$ cat src/rtl/c_rr_packet_arbiter.sv
// Round-robin arbiter with packet locking.
// Shares one output resource between num_ports requesters. An unlocked
// winner is chosen by a pointer-masked, two-pass, lowest-index priority
// filter. A winner whose flit is not a tail holds the grant until its tail
// flit is granted, so packets never interleave.
module c_rr_packet_arbiter #(
  parameter  int num_ports = 4,
  localparam int idx_width = (num_ports > 1) ? $clog2(num_ports) : 1
) (
  input  logic                 clk,
  input  logic                 reset,
  input  logic [num_ports-1:0] req,
  input  logic [num_ports-1:0] tail,
  input  logic                 ready,
  output logic [num_ports-1:0] gnt,
  output logic                 gnt_valid,
  output logic [idx_width-1:0] gnt_idx,
  output logic                 locked
);

  // Registered state
  logic [num_ports-1:0] r_prio;      // one-hot priority pointer
  logic                 r_locked;    // packet in progress
  logic [idx_width-1:0] r_owner;     // requester holding the lock
  logic [idx_width-1:0] r_last_idx;  // index of the most recent grant

  // Combinational arbitration signals
  logic [num_ports-1:0] w_mask;
  logic [num_ports-1:0] w_masked;
  logic [num_ports-1:0] w_owner_oh;
  logic [num_ports-1:0] w_gnt;
  logic [num_ports-1:0] w_prio_next;
  logic [idx_width-1:0] w_masked_idx;
  logic [idx_width-1:0] w_req_idx;
  logic [idx_width-1:0] w_win_idx;
  logic                 w_win_valid;
  logic                 w_win_tail;

  // Thermometer mask of indices at or above the priority pointer.
  always_comb begin
    logic acc;
    acc    = 1'b0;
    w_mask = '0;
    for (int i = 0; i < num_ports; i++) begin
      acc       = acc | r_prio[i];
      w_mask[i] = acc;
    end
  end

  // Two independent lowest-index filters (masked and wrap-around) run in
  // parallel; the mux below picks between them.
  always_comb begin
    // NOTE: every combinational output gets a default before any branch,
    // so no path leaves a variable unassigned and no latch is inferred.
    w_masked     = req & w_mask;
    w_masked_idx = '0;
    w_req_idx    = '0;
    // Scan high-to-low so the lowest set index is the last one written.
    for (int i = num_ports - 1; i >= 0; i--) begin
      if (w_masked[i]) w_masked_idx = idx_width'(i);
      if (req[i])      w_req_idx    = idx_width'(i);
    end
  end

  // Winner selection: the owner while locked, otherwise the filter result.
  always_comb begin
    w_owner_oh  = '0;
    for (int i = 0; i < num_ports; i++) begin
      w_owner_oh[i] = (r_owner == idx_width'(i));
    end
    if (r_locked) begin
      w_win_idx   = r_owner;
      w_win_valid = |(req & w_owner_oh);
    end else begin
      w_win_idx   = (|w_masked) ? w_masked_idx : w_req_idx;
      w_win_valid = |req;
    end
  end

  // One-hot grant, tail of the granted flit, and the rotated pointer.
  always_comb begin
    w_gnt       = '0;
    w_prio_next = '0;
    for (int i = 0; i < num_ports; i++) begin
      w_gnt[i] = ready & w_win_valid & (w_win_idx == idx_width'(i));
    end
    for (int i = 0; i < num_ports; i++) begin
      w_prio_next[(i + 1) % num_ports] = w_gnt[i];
    end
    w_win_tail = |(tail & w_gnt);
  end

  assign gnt       = w_gnt;
  assign gnt_valid = |w_gnt;
  assign gnt_idx   = gnt_valid ? w_win_idx : r_last_idx;
  assign locked    = r_locked;

  // State update: only a grant moves the pointer, last index and lock.
  always_ff @(posedge clk or negedge reset) begin
    if (!reset) begin
      // NOTE: sequential state uses non-blocking assignments so every
      // register samples pre-edge values regardless of statement order.
      r_prio     <= num_ports'(1);
      r_locked   <= 1'b0;
      r_owner    <= '0;
      r_last_idx <= '0;
    end else if (gnt_valid) begin
      r_prio     <= w_prio_next;
      r_last_idx <= w_win_idx;
      if (w_win_tail) begin
        r_locked <= 1'b0;
      end else begin
        r_locked <= 1'b1;
        r_owner  <= w_win_idx;
      end
    end
  end

endmodule

$ cat config.mk
export PLATFORM = asap7
export DESIGN_NAME = c_rr_packet_arbiter
export DESIGN_NICKNAME = d
export VERILOG_FILES = /design/src/rtl/c_rr_packet_arbiter.sv
export SDC_FILE = /design/constraint.sdc
export NUM_CORES = 1
export LEC_CHECK = 0
export ABC_AREA = 1
export BUFFER_PORTS_ARGS = -buffer_cell BUFx3_ASAP7_75t_R
export CAP_MARGIN = 20
export CORE_MARGIN = 2
export CORE_UTILIZATION = 37
export CORNER = TC
export CTS_BUF_LIST = BUFx4_ASAP7_75t_R
export CTS_CLUSTER_DIAMETER = 10
export DETAILED_ROUTE_END_ITERATION = 16
export GPL_TIMING_DRIVEN = 0
export HOLD_SLACK_MARGIN = 6.0
export PLACE_DENSITY_LB_ADDON = 0.05
export SLEW_MARGIN = 10
export SYNTH_ARGS = -nofsm -noshare
export SYNTH_HDL_FRONTEND = slang
export SYNTH_SLANG_ARGS = --single-unit
$ cat constraint.sdc
# times in ps, capacitances in fF
create_clock -name clk -period 957 [get_ports clk]
set_input_delay 95.7 -clock clk [delete_from_list [all_inputs] [get_ports clk]]
set_output_delay 95.7 -clock clk [all_outputs]
set_load 0.5 [all_outputs]
Word level (Yosys, flattened, before mapping)
Index checks and enable logic that the tools add are counted.
{"block": "word_totals", "ff_bits": 9, "in_bits": 11, "out_inout_bits": 8, "word_cells": 43}
{"block": "op_classes", "eq_ne": 6, "n_mux": 13, "bitwise": 12, "reduce_logical": 8}
{"operator": "$mux W2", "count": 11}
{"operator": "$reduce_or A4 Y1", "count": 5}
{"operator": "$and A4 B4 Y4", "count": 3}
{"operator": "$eq A2 B2 Y1 const B", "count": 4}
{"operator": "$and A1 B1 Y1", "count": 5}
{"operator": "$eq A2 B1 Y1 const B", "count": 2}
{"operator": "$logic_not A2 Y1", "count": 2}
{"operator": "$or A1 B1 Y1", "count": 3}
{"operator": "$mux W1", "count": 2}
{"operator": "$reduce_and A2 Y1", "count": 1}
{"operator": "$not A1 Y1", "count": 1}

Depth between registers and ports, before layout
Gate-level depths: netlist (run 1).
{"block": "depth", "depth_word": 16, "mapped_depth": 13, "depth_no_buf": 12}

Worst setup path after synthesis (run 1)
Ideal clock, no wire load.
{"block": "synth_timing", "path_kind": "input-to-output", "start": "in req[0]", "end": "out gnt[2]", "arrival_time_ps": 229.2, "required_ps": 861.3, "slack_ps": 632.1, "stages": 6, "n_path_buf": 0, "cell_sequence": "NOR2x1 AND3x1 NOR2x2 NAND2x2 AOI21x1 AND2x2"}
{"block": "synth_between", "elab_chain_len": 6, "elab_cells_between_ends": 13, "cone_classes": "eq/ne (1); mux (5); bitwise (4); reduce/logical (3)"}
{"element": "start, declared", "line": "12", "text": "input logic [num_ports-1:0] req,"}
{"element": "$and A4 B4 Y4", "line": "55", "text": "w_masked = req & w_mask;"}
{"element": "$reduce_or A4 Y1 or $mux W2 (tied branches)", "line": "75, 60"}
{"element": "$mux W2", "line": "75", "text": "w_win_idx = (|w_masked) ? w_masked_idx : w_req_idx;"}
{"element": "$mux W2", "line": "71", "text": "if (r_locked) begin"}
{"element": "$eq A2 B2 Y1", "line": "85", "text": "w_gnt[i] = ready & w_win_valid & (w_win_idx == idx_width'(i));"}
{"element": "$and A1 B1 Y1 *", "line": "85"}
{"element": "end, declared", "line": "15", "text": "output logic [num_ports-1:0] gnt,"}
Mark *: on every way between the ends. The rest lies on a longest branch, timed or not.

Final worst setup path (run 1)
{"block": "layout_timing", "start": "reg r_prio[0]", "end": "out gnt_idx[0]"}
{"block": "layout_between", "elab_chain_len": 14, "elab_cells_between_ends": 21, "cone_classes": "eq/ne (3); mux (7); bitwise (8); reduce/logical (3)"}
{"element": "start, declared", "line": "22", "text": "logic [num_ports-1:0] r_prio;"}
{"element": "start signal, assigned", "line": "103", "text": "r_prio <= num_ports'(1);"}
{"element": "start signal, assigned", "line": "108", "text": "r_prio <= w_prio_next;"}
{"element": "$or A1 B1 Y1 (3 in a row)", "line": "45", "text": "acc = acc | r_prio[i];"}
{"element": "$and A4 B4 Y4 *", "line": "55"}
{"element": "$mux W2 (4 in a row)", "line": "60", "text": "if (w_masked[i]) w_masked_idx = idx_width'(i);"}
{"element": "$mux W2 *", "line": "75"}
{"element": "$mux W2 *", "line": "71"}
{"element": "$eq A2 B1 Y1, or another cell as far along", "line": "85"}
{"element": "$and A1 B1 Y1", "line": "85"}
{"element": "$reduce_or A4 Y1", "line": "94", "text": "assign gnt_valid = |w_gnt;"}
{"element": "$mux W2 *", "line": "95", "text": "assign gnt_idx = gnt_valid ? w_win_idx : r_last_idx;"}
{"element": "end, declared", "line": "17", "text": "output logic [idx_width-1:0] gnt_idx,"}
Marks and branches as above.

==> flow_summary.yaml, run 1 <==
timing:
  finalSetupTns_ps: 0
  worst_pin_slew_ps: 62.0
  grt_setup_unrepaired: "false"
  relSlewSlack: 0.806
  finalSetupViolations: 0
  max_freq_ghz: 2.46
  post-route-min-period_ps: 407
  hold_violations: 0
  period_share: 0.425
  fin_ws_ps: 550
  skew_ps: 1.61
  slew_violations: 0
yosys:
  syn_avg_cell_area_um2: 0.136
  synth.most_common_cell: "INVx1"
  ys_async_sr_fraction: 1.00
  synthFlopType: "DFFASRHQNx1"
  yosys-top-cells-count: "INVx1, AOI21x1, DFFASRHQNx1"
  ys_warn_count: 1
  synth_top_area_frac: 0.262
  syn_area_um2: 13.0
  yosys-top-cells-area: "DFFASRHQNx1, AOI21x1, NAND2x2"
  synth_cells: 96
  ys_types: 22
  ys_seq_area_frac: 0.262
  yosysTopAreaCell: "DFFASRHQNx1"
  ys_seq_elements: 9
floorplanning:
  start_util: 0.394
  pin_count: 19
  die_x_um: 9.93
  core_um2: 33.1
  die_area_um2: 98.6
  num_rows: 21
  die_height_um: 9.93
worst_setup_path:
  crit_arrival_ps: 311
  reg2regPathDepth: 10
  end_kind: "output pin"
  start_kind: "flip-flop"
  r2r-end: "r_owner[0]"
  cp_max_fo: 4
  reg2reg_slack_ps: 628
  crit_required_ps: 861
  timing.rr.start: "r_prio[0]"
  critPathKind: "flip-flop to output pin"
min_path:
  hold_path.class: "primary input to asynchronous set/reset pin"
cts:
  path_clk_slew_ps: 15
  tritoncts: "built"
  clkLatencyLatePin_ps: 47
  post-cts-setup-buffer-count: 0
  cts_sinks: 9
  cts_resized: 0
  cts.hold.buffers_added: 0
  numCtsBuffers: 3
  htree_levels: 1
  root_buffer: "BUFx4"
  clock_path_buffers: 2
global_route:
  grt_pass1_vias: 852
  grt_use_total: 0.0340
  grt_pass1_wl_um: 429
  overflow: 0
  grt_max_degree: 10
power:
  ir_drop_v: 0.00312
  power_density_nw_per_um2: 6790
  p_leak_nw: 11.2
routing:
  wire_per_inst_um: 1.46
  postRouteAntennaNets: 0
  initialDrtViolationCount: 22
  postRouteWirelength_um: 245
  drc: 0
  drt_first_pass_iters: 2
  dr_total_vias: 846
  via_per_inst: 5.04
final_layout:
  diodes: 0
  nNetsFinal: 138
  finalNonFillerCells: 168
  fillers: 206
  synthToLayoutAreaGrowth_pct: 27.3
  drive_gt1_frac: 0.365
place:
  dpl_worst_slack_ps: 572
  gp_congestion: 0.507
  post-dp-hpwl_um: 225
  dp.cells: 164
  port_buffers: 18
status:
  status: "completed"
flow_run:
  cap_violations: 0
cells in the final DEF, fill, tap and decap left out:
cell	Yosys	final
NOR2x2	7	7
NAND3x1	4	4
AOI21x1	9	9
INVx1	17	17
AOI211x1	2	2
AO21x1	6	6
NOR3x1	2	2
NAND2x1	7	7
BUFx4	0	4
OAI21x1	6	6
DFFASRHQNx1	9	9
AND2x2	1	1
NAND3x2	3	3
NOR2x1	7	7
NAND2x2	7	7
INVx3	1	1
AND2x4	2	2
AND3x4	1	1
BUFx3	0	18
BUFx6f	1	1
TIEHIx1	1	9
AND3x1	1	1
OAI22x1	1	1
INVx2	1	1
worst max-delay path, stage by stage (launching register included):
cell and delay, ps:
DFFASRHQNx1 80, NAND3x2 35, OAI21x1 26, NAND2x2 20, OAI21x1 16, INVx1 13, AOI21x1 21, AO21x1 32
BUFx3 19
through the flow:
stage / power, W / util / hold slack [ps] / area, um2
4_1_cts: 0.000115 / 0.501 / 42.0 / 16.6
3_3_place_gp: 0.000102 / 0.489 / 55.9 / 16.2
3_5_place_dp: 0.000103 / 0.489 / 58.9 / 16.2
6_report: 0.000113 / 0.501 / 41.4 / 16.6
5_1_grt: 0.000119 / 0.501 / 41.7 / 16.6
2_1_floorplan: 0.0000878 / - / 54.6 / 13.4
flip-flops by register name, summed over array words and instances (netlist names):
signal / count
r_last_idx: 2
r_owner: 2
locked: 1
r_prio: 4
where the power goes:
group / internal [W] / switching [W]
clock: 0.00000743 / 0.00000393
combinational: 0.0000312 / 0.0000460
sequential: 0.0000187 / 0.00000533
total: 0.0000574 / 0.0000552
how the worst max path moves through the flow:
stage	startpoint	to	slack (ps)	depth (start not counted)
6_report	r_prio[0]	gnt_idx[0]	550	8
5_1_grt	r_prio[0]	gnt_idx[0]	536	8
4_1_cts	r_prio[0]	gnt_idx[0]	547	8
3_5_place_dp	req[3]	gnt_idx[1]	572	9
3_3_place_gp	req[3]	gnt_idx[1]	574	9
2_1_floorplan	req[0]	gnt[2]	632	6
layer usage:
layer,global-route usage,routed length (um)
M2,0.0733,103
M3,0.0624,111
M4,0.0221,25
M5,0.00917,5
M6,0,0
M7,0,0
cell type report:
class	count	area [um2]	area share
clock buffer	4	0.408	0.0246
buffer	1	0.146	0.00880
sequential	9	3.41	0.206
tie	9	0.394	0.0237
tap	42	1.22	0.0739
inverter	19	0.875	0.0528
multi-input combinational	66	8.54	0.515
timing repair buffer	18	1.57	0.0950
cells by family (layout without fill, tap and decap cells):
group / Yosys count / in the layout / share of synthesized area
AND/OR/NAND/NOR: 42 / 42 / 0.443
AO/OA/AOI/OAI: 24 / 24 / 0.213
buffers and inverters: 20 / 42 / 0.0784
flip-flops: 9 / 9 / 0.262
other: 1 / 9 / 0.00336
(Power assumes the default switching activity.)
==> inputs of run 2 (changes only) <==
Settings changed: ABC_AREA 1 to 0.
Clock period 957 ps to 380 ps, I/O delays scaled along.
==> flow_summary.yaml, run 2 <==
cts:
  post-cts-setup-buffer-count: 0
  numCtsBuffers: 3
  tritoncts: "built"
  path_clk_slew_ps: 16
  cts_sinks: 9
  root_buffer: "BUFx4"
  htree_levels: 1
  clkLatencyLatePin_ps: 48
  clock_path_buffers: 2
  cts_resized: 0
worst_setup_path:
  endpoint: "gnt_idx[1]"
  crit_arrival_ps: 325
  startpoint: "r_owner[0]"
  cp_max_fo: 10
  reg2regPathDepth: 7
  end_kind: "output pin"
  timing.rr.start: "r_prio[1]"
  reg2reg_slack_ps: 48
  crit_required_ps: 342
  r2r-end: "r_owner[1]"
  start_kind: "flip-flop"
  critPathKind: "flip-flop to output pin"
yosys:
  yosysTopAreaCell: "DFFASRHQNx1"
  ys_types: 33
  syn_avg_cell_area_um2: 0.139
  ys_warn_count: 1
  ys_seq_elements: 9
  syn_area_um2: 10.7
  yosys-top-cells-count: "DFFASRHQNx1, INVx1, NAND2x1, OAI22x1"
  yosys-top-cells-area: "DFFASRHQNx1, OAI22x1, NAND3x2"
  synth_comb_area_leader: "compound AO/OA/AOI/OAI gates"
  synthSimpleGateAreaFrac: 0.268
  ys_seq_area_frac: 0.318
  synth-xor-area-share: 0
  synth_cells: 77
  synth_compound_area_frac: 0.317
  synth_fa_ha_area_frac: 0
  synth_top_area_frac: 0.318
  ys_async_sr_fraction: 1.00
  synthFlopType: "DFFASRHQNx1"
timing:
  slew_violations: 0
  hold_violations: 0
  skew_ps: 1.99
  fin_ws_ps: 17.1
  period_share: 0.955
  finalSetupTns_ps: 0
  relSlewSlack: 0.784
  max_freq_ghz: 2.76
  finalSetupViolations: 0
  grt_setup_unrepaired: "false"
  post-route-min-period_ps: 363
  worst_pin_slew_ps: 69.2
final_layout:
  synthToLayoutAreaGrowth_pct: 33.1
  final_common_cell: "BUFx3"
  post-route-util: 0.525
  final_cell_area_um2: 14.3
  regMostFlops: "r_prio"
  fillers: 169
  multiInputGateArea_um2: 6.27
  seqCellArea_um2: 3.41
  nNetsFinal: 121
  largest_reg_flops: 4
  layout_common_cells: "BUFx3, INVx1, DFFASRHQNx1, TIEHIx1"
  diodes: 0
  drive_gt1_frac: 0.450
  top_regs: "r_prio x4, r_last_idx x2, r_owner x2"
place:
  place_area_um2: 13.7
  gp_congestion: 0.496
  post-dp-hpwl_um: 190
  port_buffers: 18
  dpl_worst_slack_ps: 45.7
floorplanning:
  die_area_um2: 88.0
  die_x_um: 9.38
  start_util: 0.395
  die_height_um: 9.38
  core_um2: 27.1
  num_rows: 19
  pin_count: 19
power:
  ir_drop_v: 0.00619
  power.total_w: 0.000254
  p_leak_nw: 9.80
  power_density_nw_per_um2: 17800
routing:
  initialDrtViolationCount: 32
  dr_total_vias: 800
  postRouteAntennaNets: 0
  postRouteWirelength_um: 235
  drt_first_pass_iters: 2
  drc: 0
  via_per_inst: 5.44
  wire_per_inst_um: 1.60
global_route:
  grt_use_total: 0.0345
  overflow: 0
  grt_pass1_wl_um: 380
  grt_max_degree: 11
  grt_pass1_vias: 784
flow_run:
  cap_violations: 0
status:
  status: "completed"
min_path:
  hold_path.class: "primary input to asynchronous set/reset pin"
run 2: stage by stage:
step / cells / hold slack [ps]
floorplan: 85 / 11.3
global placement: 141 / 35.4
detailed placement: 141 / 36.4
CTS: 147 / 18.8
global route: 147 / 19.8
finish: 147 / 19.3
run 2: area by class of cell:
cell class / instances / share of cell area
multi-input combinational: 52 / 0.440
sequential: 9 / 0.239
tap: 38 / 0.0777
timing repair buffer: 20 / 0.121
clock inverter: 1 / 0.00409
inverter: 11 / 0.0358
clock buffer: 3 / 0.0215
tie: 9 / 0.0276
buffer: 4 / 0.0337
run 2: how the worst min path moves through the flow:
stage           from        end  slack, ps  depth (start not counted)
2_1_floorplan  reset  r_prio[0]         11                          0
3_3_place_gp   reset     locked         35                          1
3_5_place_dp   reset     locked         36                          1
4_1_cts        reset  r_prio[1]         19                          3
5_1_grt        reset  r_prio[1]         20                          3
6_report       reset  r_prio[1]         19                          3
run 2: power breakdown:
group	leakage (nW)	switching, W	internal [W]	total (W)
Clock	0.409	0.0000108	0.0000148	0.0000256
Combinational	7.84	0.0000895	0.0000817	0.000171
Sequential	1.55	0.0000112	0.0000459	0.0000571
Total	9.80	0.000112	0.000142	0.000254
run 2: cells by family (layout without fill, tap and decap cells):
family,after synthesis,count (layout)
flops,9,9
other cells,1,9
compound gates,26,26
simple gates,26,26
buf+inv,15,39
run 2: per-layer routing:
layer	vias up	routed length, um	track usage
M1	329	-	-
M2	424	96	0.0717
M3	34	106	0.0641
M4	13	19	0.0166
M5	0	13	0.0164
M6	0	0	0
M7	-	0	0
run 2: timing repair:
action	4_1_cts	5_1_grt
endpoints found under the hold margin	9	0
hold buffers	2	0
setup endpoints to repair	0	0
run 2: worst max-delay path, cell delays in order (launching register included):
cell and delay, ps:
DFFASRHQNx1 60, BUFx6f 25, NAND2x1 13, OA21x2 21
AO33x2 34, NOR3x1 26, BUFx2 43, OA21x2 35
BUFx3 18
==> inputs of run 3 (changes only) <==
==> constraint.sdc (replaced) <==
# times in ps, capacitances in fF
create_clock -name clk -period 380 [get_ports clk]
set_input_delay 19 -clock clk [delete_from_list [all_inputs] [get_ports clk]]
set_output_delay 19 -clock clk [all_outputs]
set_load 0.5 [all_outputs]
==> flow_summary.yaml, run 3 (synthesis gave the netlist of run 2 again) <==
global_route:
  grt_pass1_wl_um: 380
  overflow: 0
  grt_pass1_vias: 780
  grt_use_total: 0.0343
  grt_max_degree: 11
worst_setup_path:
  end_kind: "output pin"
  worstPathCellList: "BUFx6f > NAND2x1 > OA21x2 > AO33x2 > NOR3x1 > BUFx2 > OA21x2 > BUFx3"
  start_kind: "flip-flop"
  critPathKind: "flip-flop to output pin"
  cp_slowest_cell: "DFFASRHQNx1"
  slowest_delay_ps: 60
  crit_arrival_ps: 325
  crit_required_ps: 361
  cp_max_fo: 10
  critPathMostFrequentCell: "OA21x2"
cts:
  cts_sinks: 9
  numCtsBuffers: 3
  clock_path_buffers: 2
  tritoncts: "built"
  root_buffer: "BUFx4"
  htree_levels: 1
  path_clk_slew_ps: 16
  clkLatencyLatePin_ps: 48
  post-cts-setup-buffer-count: 0
min_path:
  hold_path.class: "primary input to asynchronous set/reset pin"
final_layout:
  nNetsFinal: 122
  final_common_cell: "BUFx3"
  synthToLayoutAreaGrowth_pct: 33.7
  diodes: 0
  drive_gt1_frac: 0.455
  fillers: 168
  finalNonFillerCells: 148
  seqCellArea_um2: 3.41
  multiInputGateArea_um2: 6.27
  final_cell_area_um2: 14.3
  largest_reg_flops: 4
  layout_common_cells: "BUFx3, INVx1, DFFASRHQNx1, TIEHIx1"
  top_regs: "r_prio x4, r_last_idx x2, r_owner x2"
  regMostFlops: "r_prio"
routing:
  drt_first_pass_iters: 2
  dr_total_vias: 797
  postRouteWirelength_um: 233
  drc: 0
  postRouteAntennaNets: 0
  wire_per_inst_um: 1.57
  via_per_inst: 5.39
  initialDrtViolationCount: 19
power:
  seqPwrFrac: 0.224
  switching_share: 0.439
  power_switching_w: 0.000112
  p_comb_frac: 0.675
  p_leak_nw: 9.87
  power_density_nw_per_um2: 17700
  p_int_w: 0.000142
  clockPowerShare: 0.101
  ir_drop_v: 0.00711
  power.total_w: 0.000254
place:
  dp.cells: 141
  gp_congestion: 0.496
  post-dp-hpwl_um: 190
  place_area_um2: 13.7
  port_buffers: 18
timing:
  finalSetupTns_ps: 0
  relSlewSlack: 0.784
  period_share: 0.905
  hold_violations: 0
  skew_ps: 2.08
  finalSetupViolations: 0
  post-route-min-period_ps: 344
  slew_violations: 0
  max_freq_ghz: 2.91
  grt_setup_unrepaired: "false"
  worst_pin_slew_ps: 69.2
floorplanning:
  start_util: 0.395
  pin_count: 19
  die_area_um2: 88.0
  core_um2: 27.1
  num_rows: 19
  die_x_um: 9.38
  die_height_um: 9.38
status:
  status: "completed"
flow_run:
  cap_violations: 0
==> run 3: worst max-delay path, delay by kind of cell (launching register included) <==
family          cells  cell delay (ps)
compound gates      3               90
buf+inv             3               87
flops               1               60
simple gates        2               38
==> run 3: layout make-up <==
| type | count | share of cell area |
|---|---|---|
| Multi-Input combinational cell | 52 | 0.437 |
| Sequential cell | 9 | 0.238 |
| Timing Repair Buffer | 21 | 0.125 |
| Tap cell | 38 | 0.0773 |
| Inverter | 11 | 0.0356 |
| Buffer | 4 | 0.0336 |
| Tie cell | 9 | 0.0275 |
| Clock buffer | 3 | 0.0214 |
| Clock inverter | 1 | 0.00407 |
==> run 3: metrics by stage <==
stage	utilization	setup slack, ps	hold WS, ps
finish	0.528	36.2	15.4
floorplan	-	64.0	-7.67
detailed placement	0.506	45.7	17.4
CTS	0.528	34.8	14.7
global route	0.528	26.5	16.4
global placement	0.506	47.1	16.4
==> run 3: power groups by stage <==
stage | Clock [W] | Combinational, W | Sequential, W
after global routing | 0.0000274 | 0.000181 | 0.0000580
after global placement | 0 | 0.000172 | 0.0000576
final | 0.0000256 | 0.000171 | 0.0000570
after floorplan | 0 | 0.000137 | 0.0000566
after CTS | 0.0000265 | 0.000174 | 0.0000572
after detailed placement | 0 | 0.000172 | 0.0000578
==> run 3: timing repair <==
| action | 4_1_cts | 5_1_grt |
|---|---|---|
| hold buffers | 3 | 0 |
| gates resized for setup | 0 | 0 |
| endpoints found under the hold margin | 9 | 0 |
==> run 3: per-layer routing <==
metal,vias to the layer above,routed length (um),track usage
M6,0,0,0
M1,331,-,-
M4,13,19,0.0166
M2,418,97,0.0721
M7,-,0,0
M5,0,11,0.0154
M3,35,105,0.0637
==> run 3: final timing paths <==
kind	from	end	slack (ps)	cells past startpoint
hold / removal	reset	r_prio[1]	15	4
setup reg to reg	r_prio[1]	r_owner[1]	47	7
max in group asynchronous	reset	r_prio[0]	333	4
hold reg to reg	r_prio[3]	r_prio[3]	61	1
min in group clk	ready	r_prio[0]	16	4
setup / recovery	r_owner[0]	gnt_idx[1]	36	8
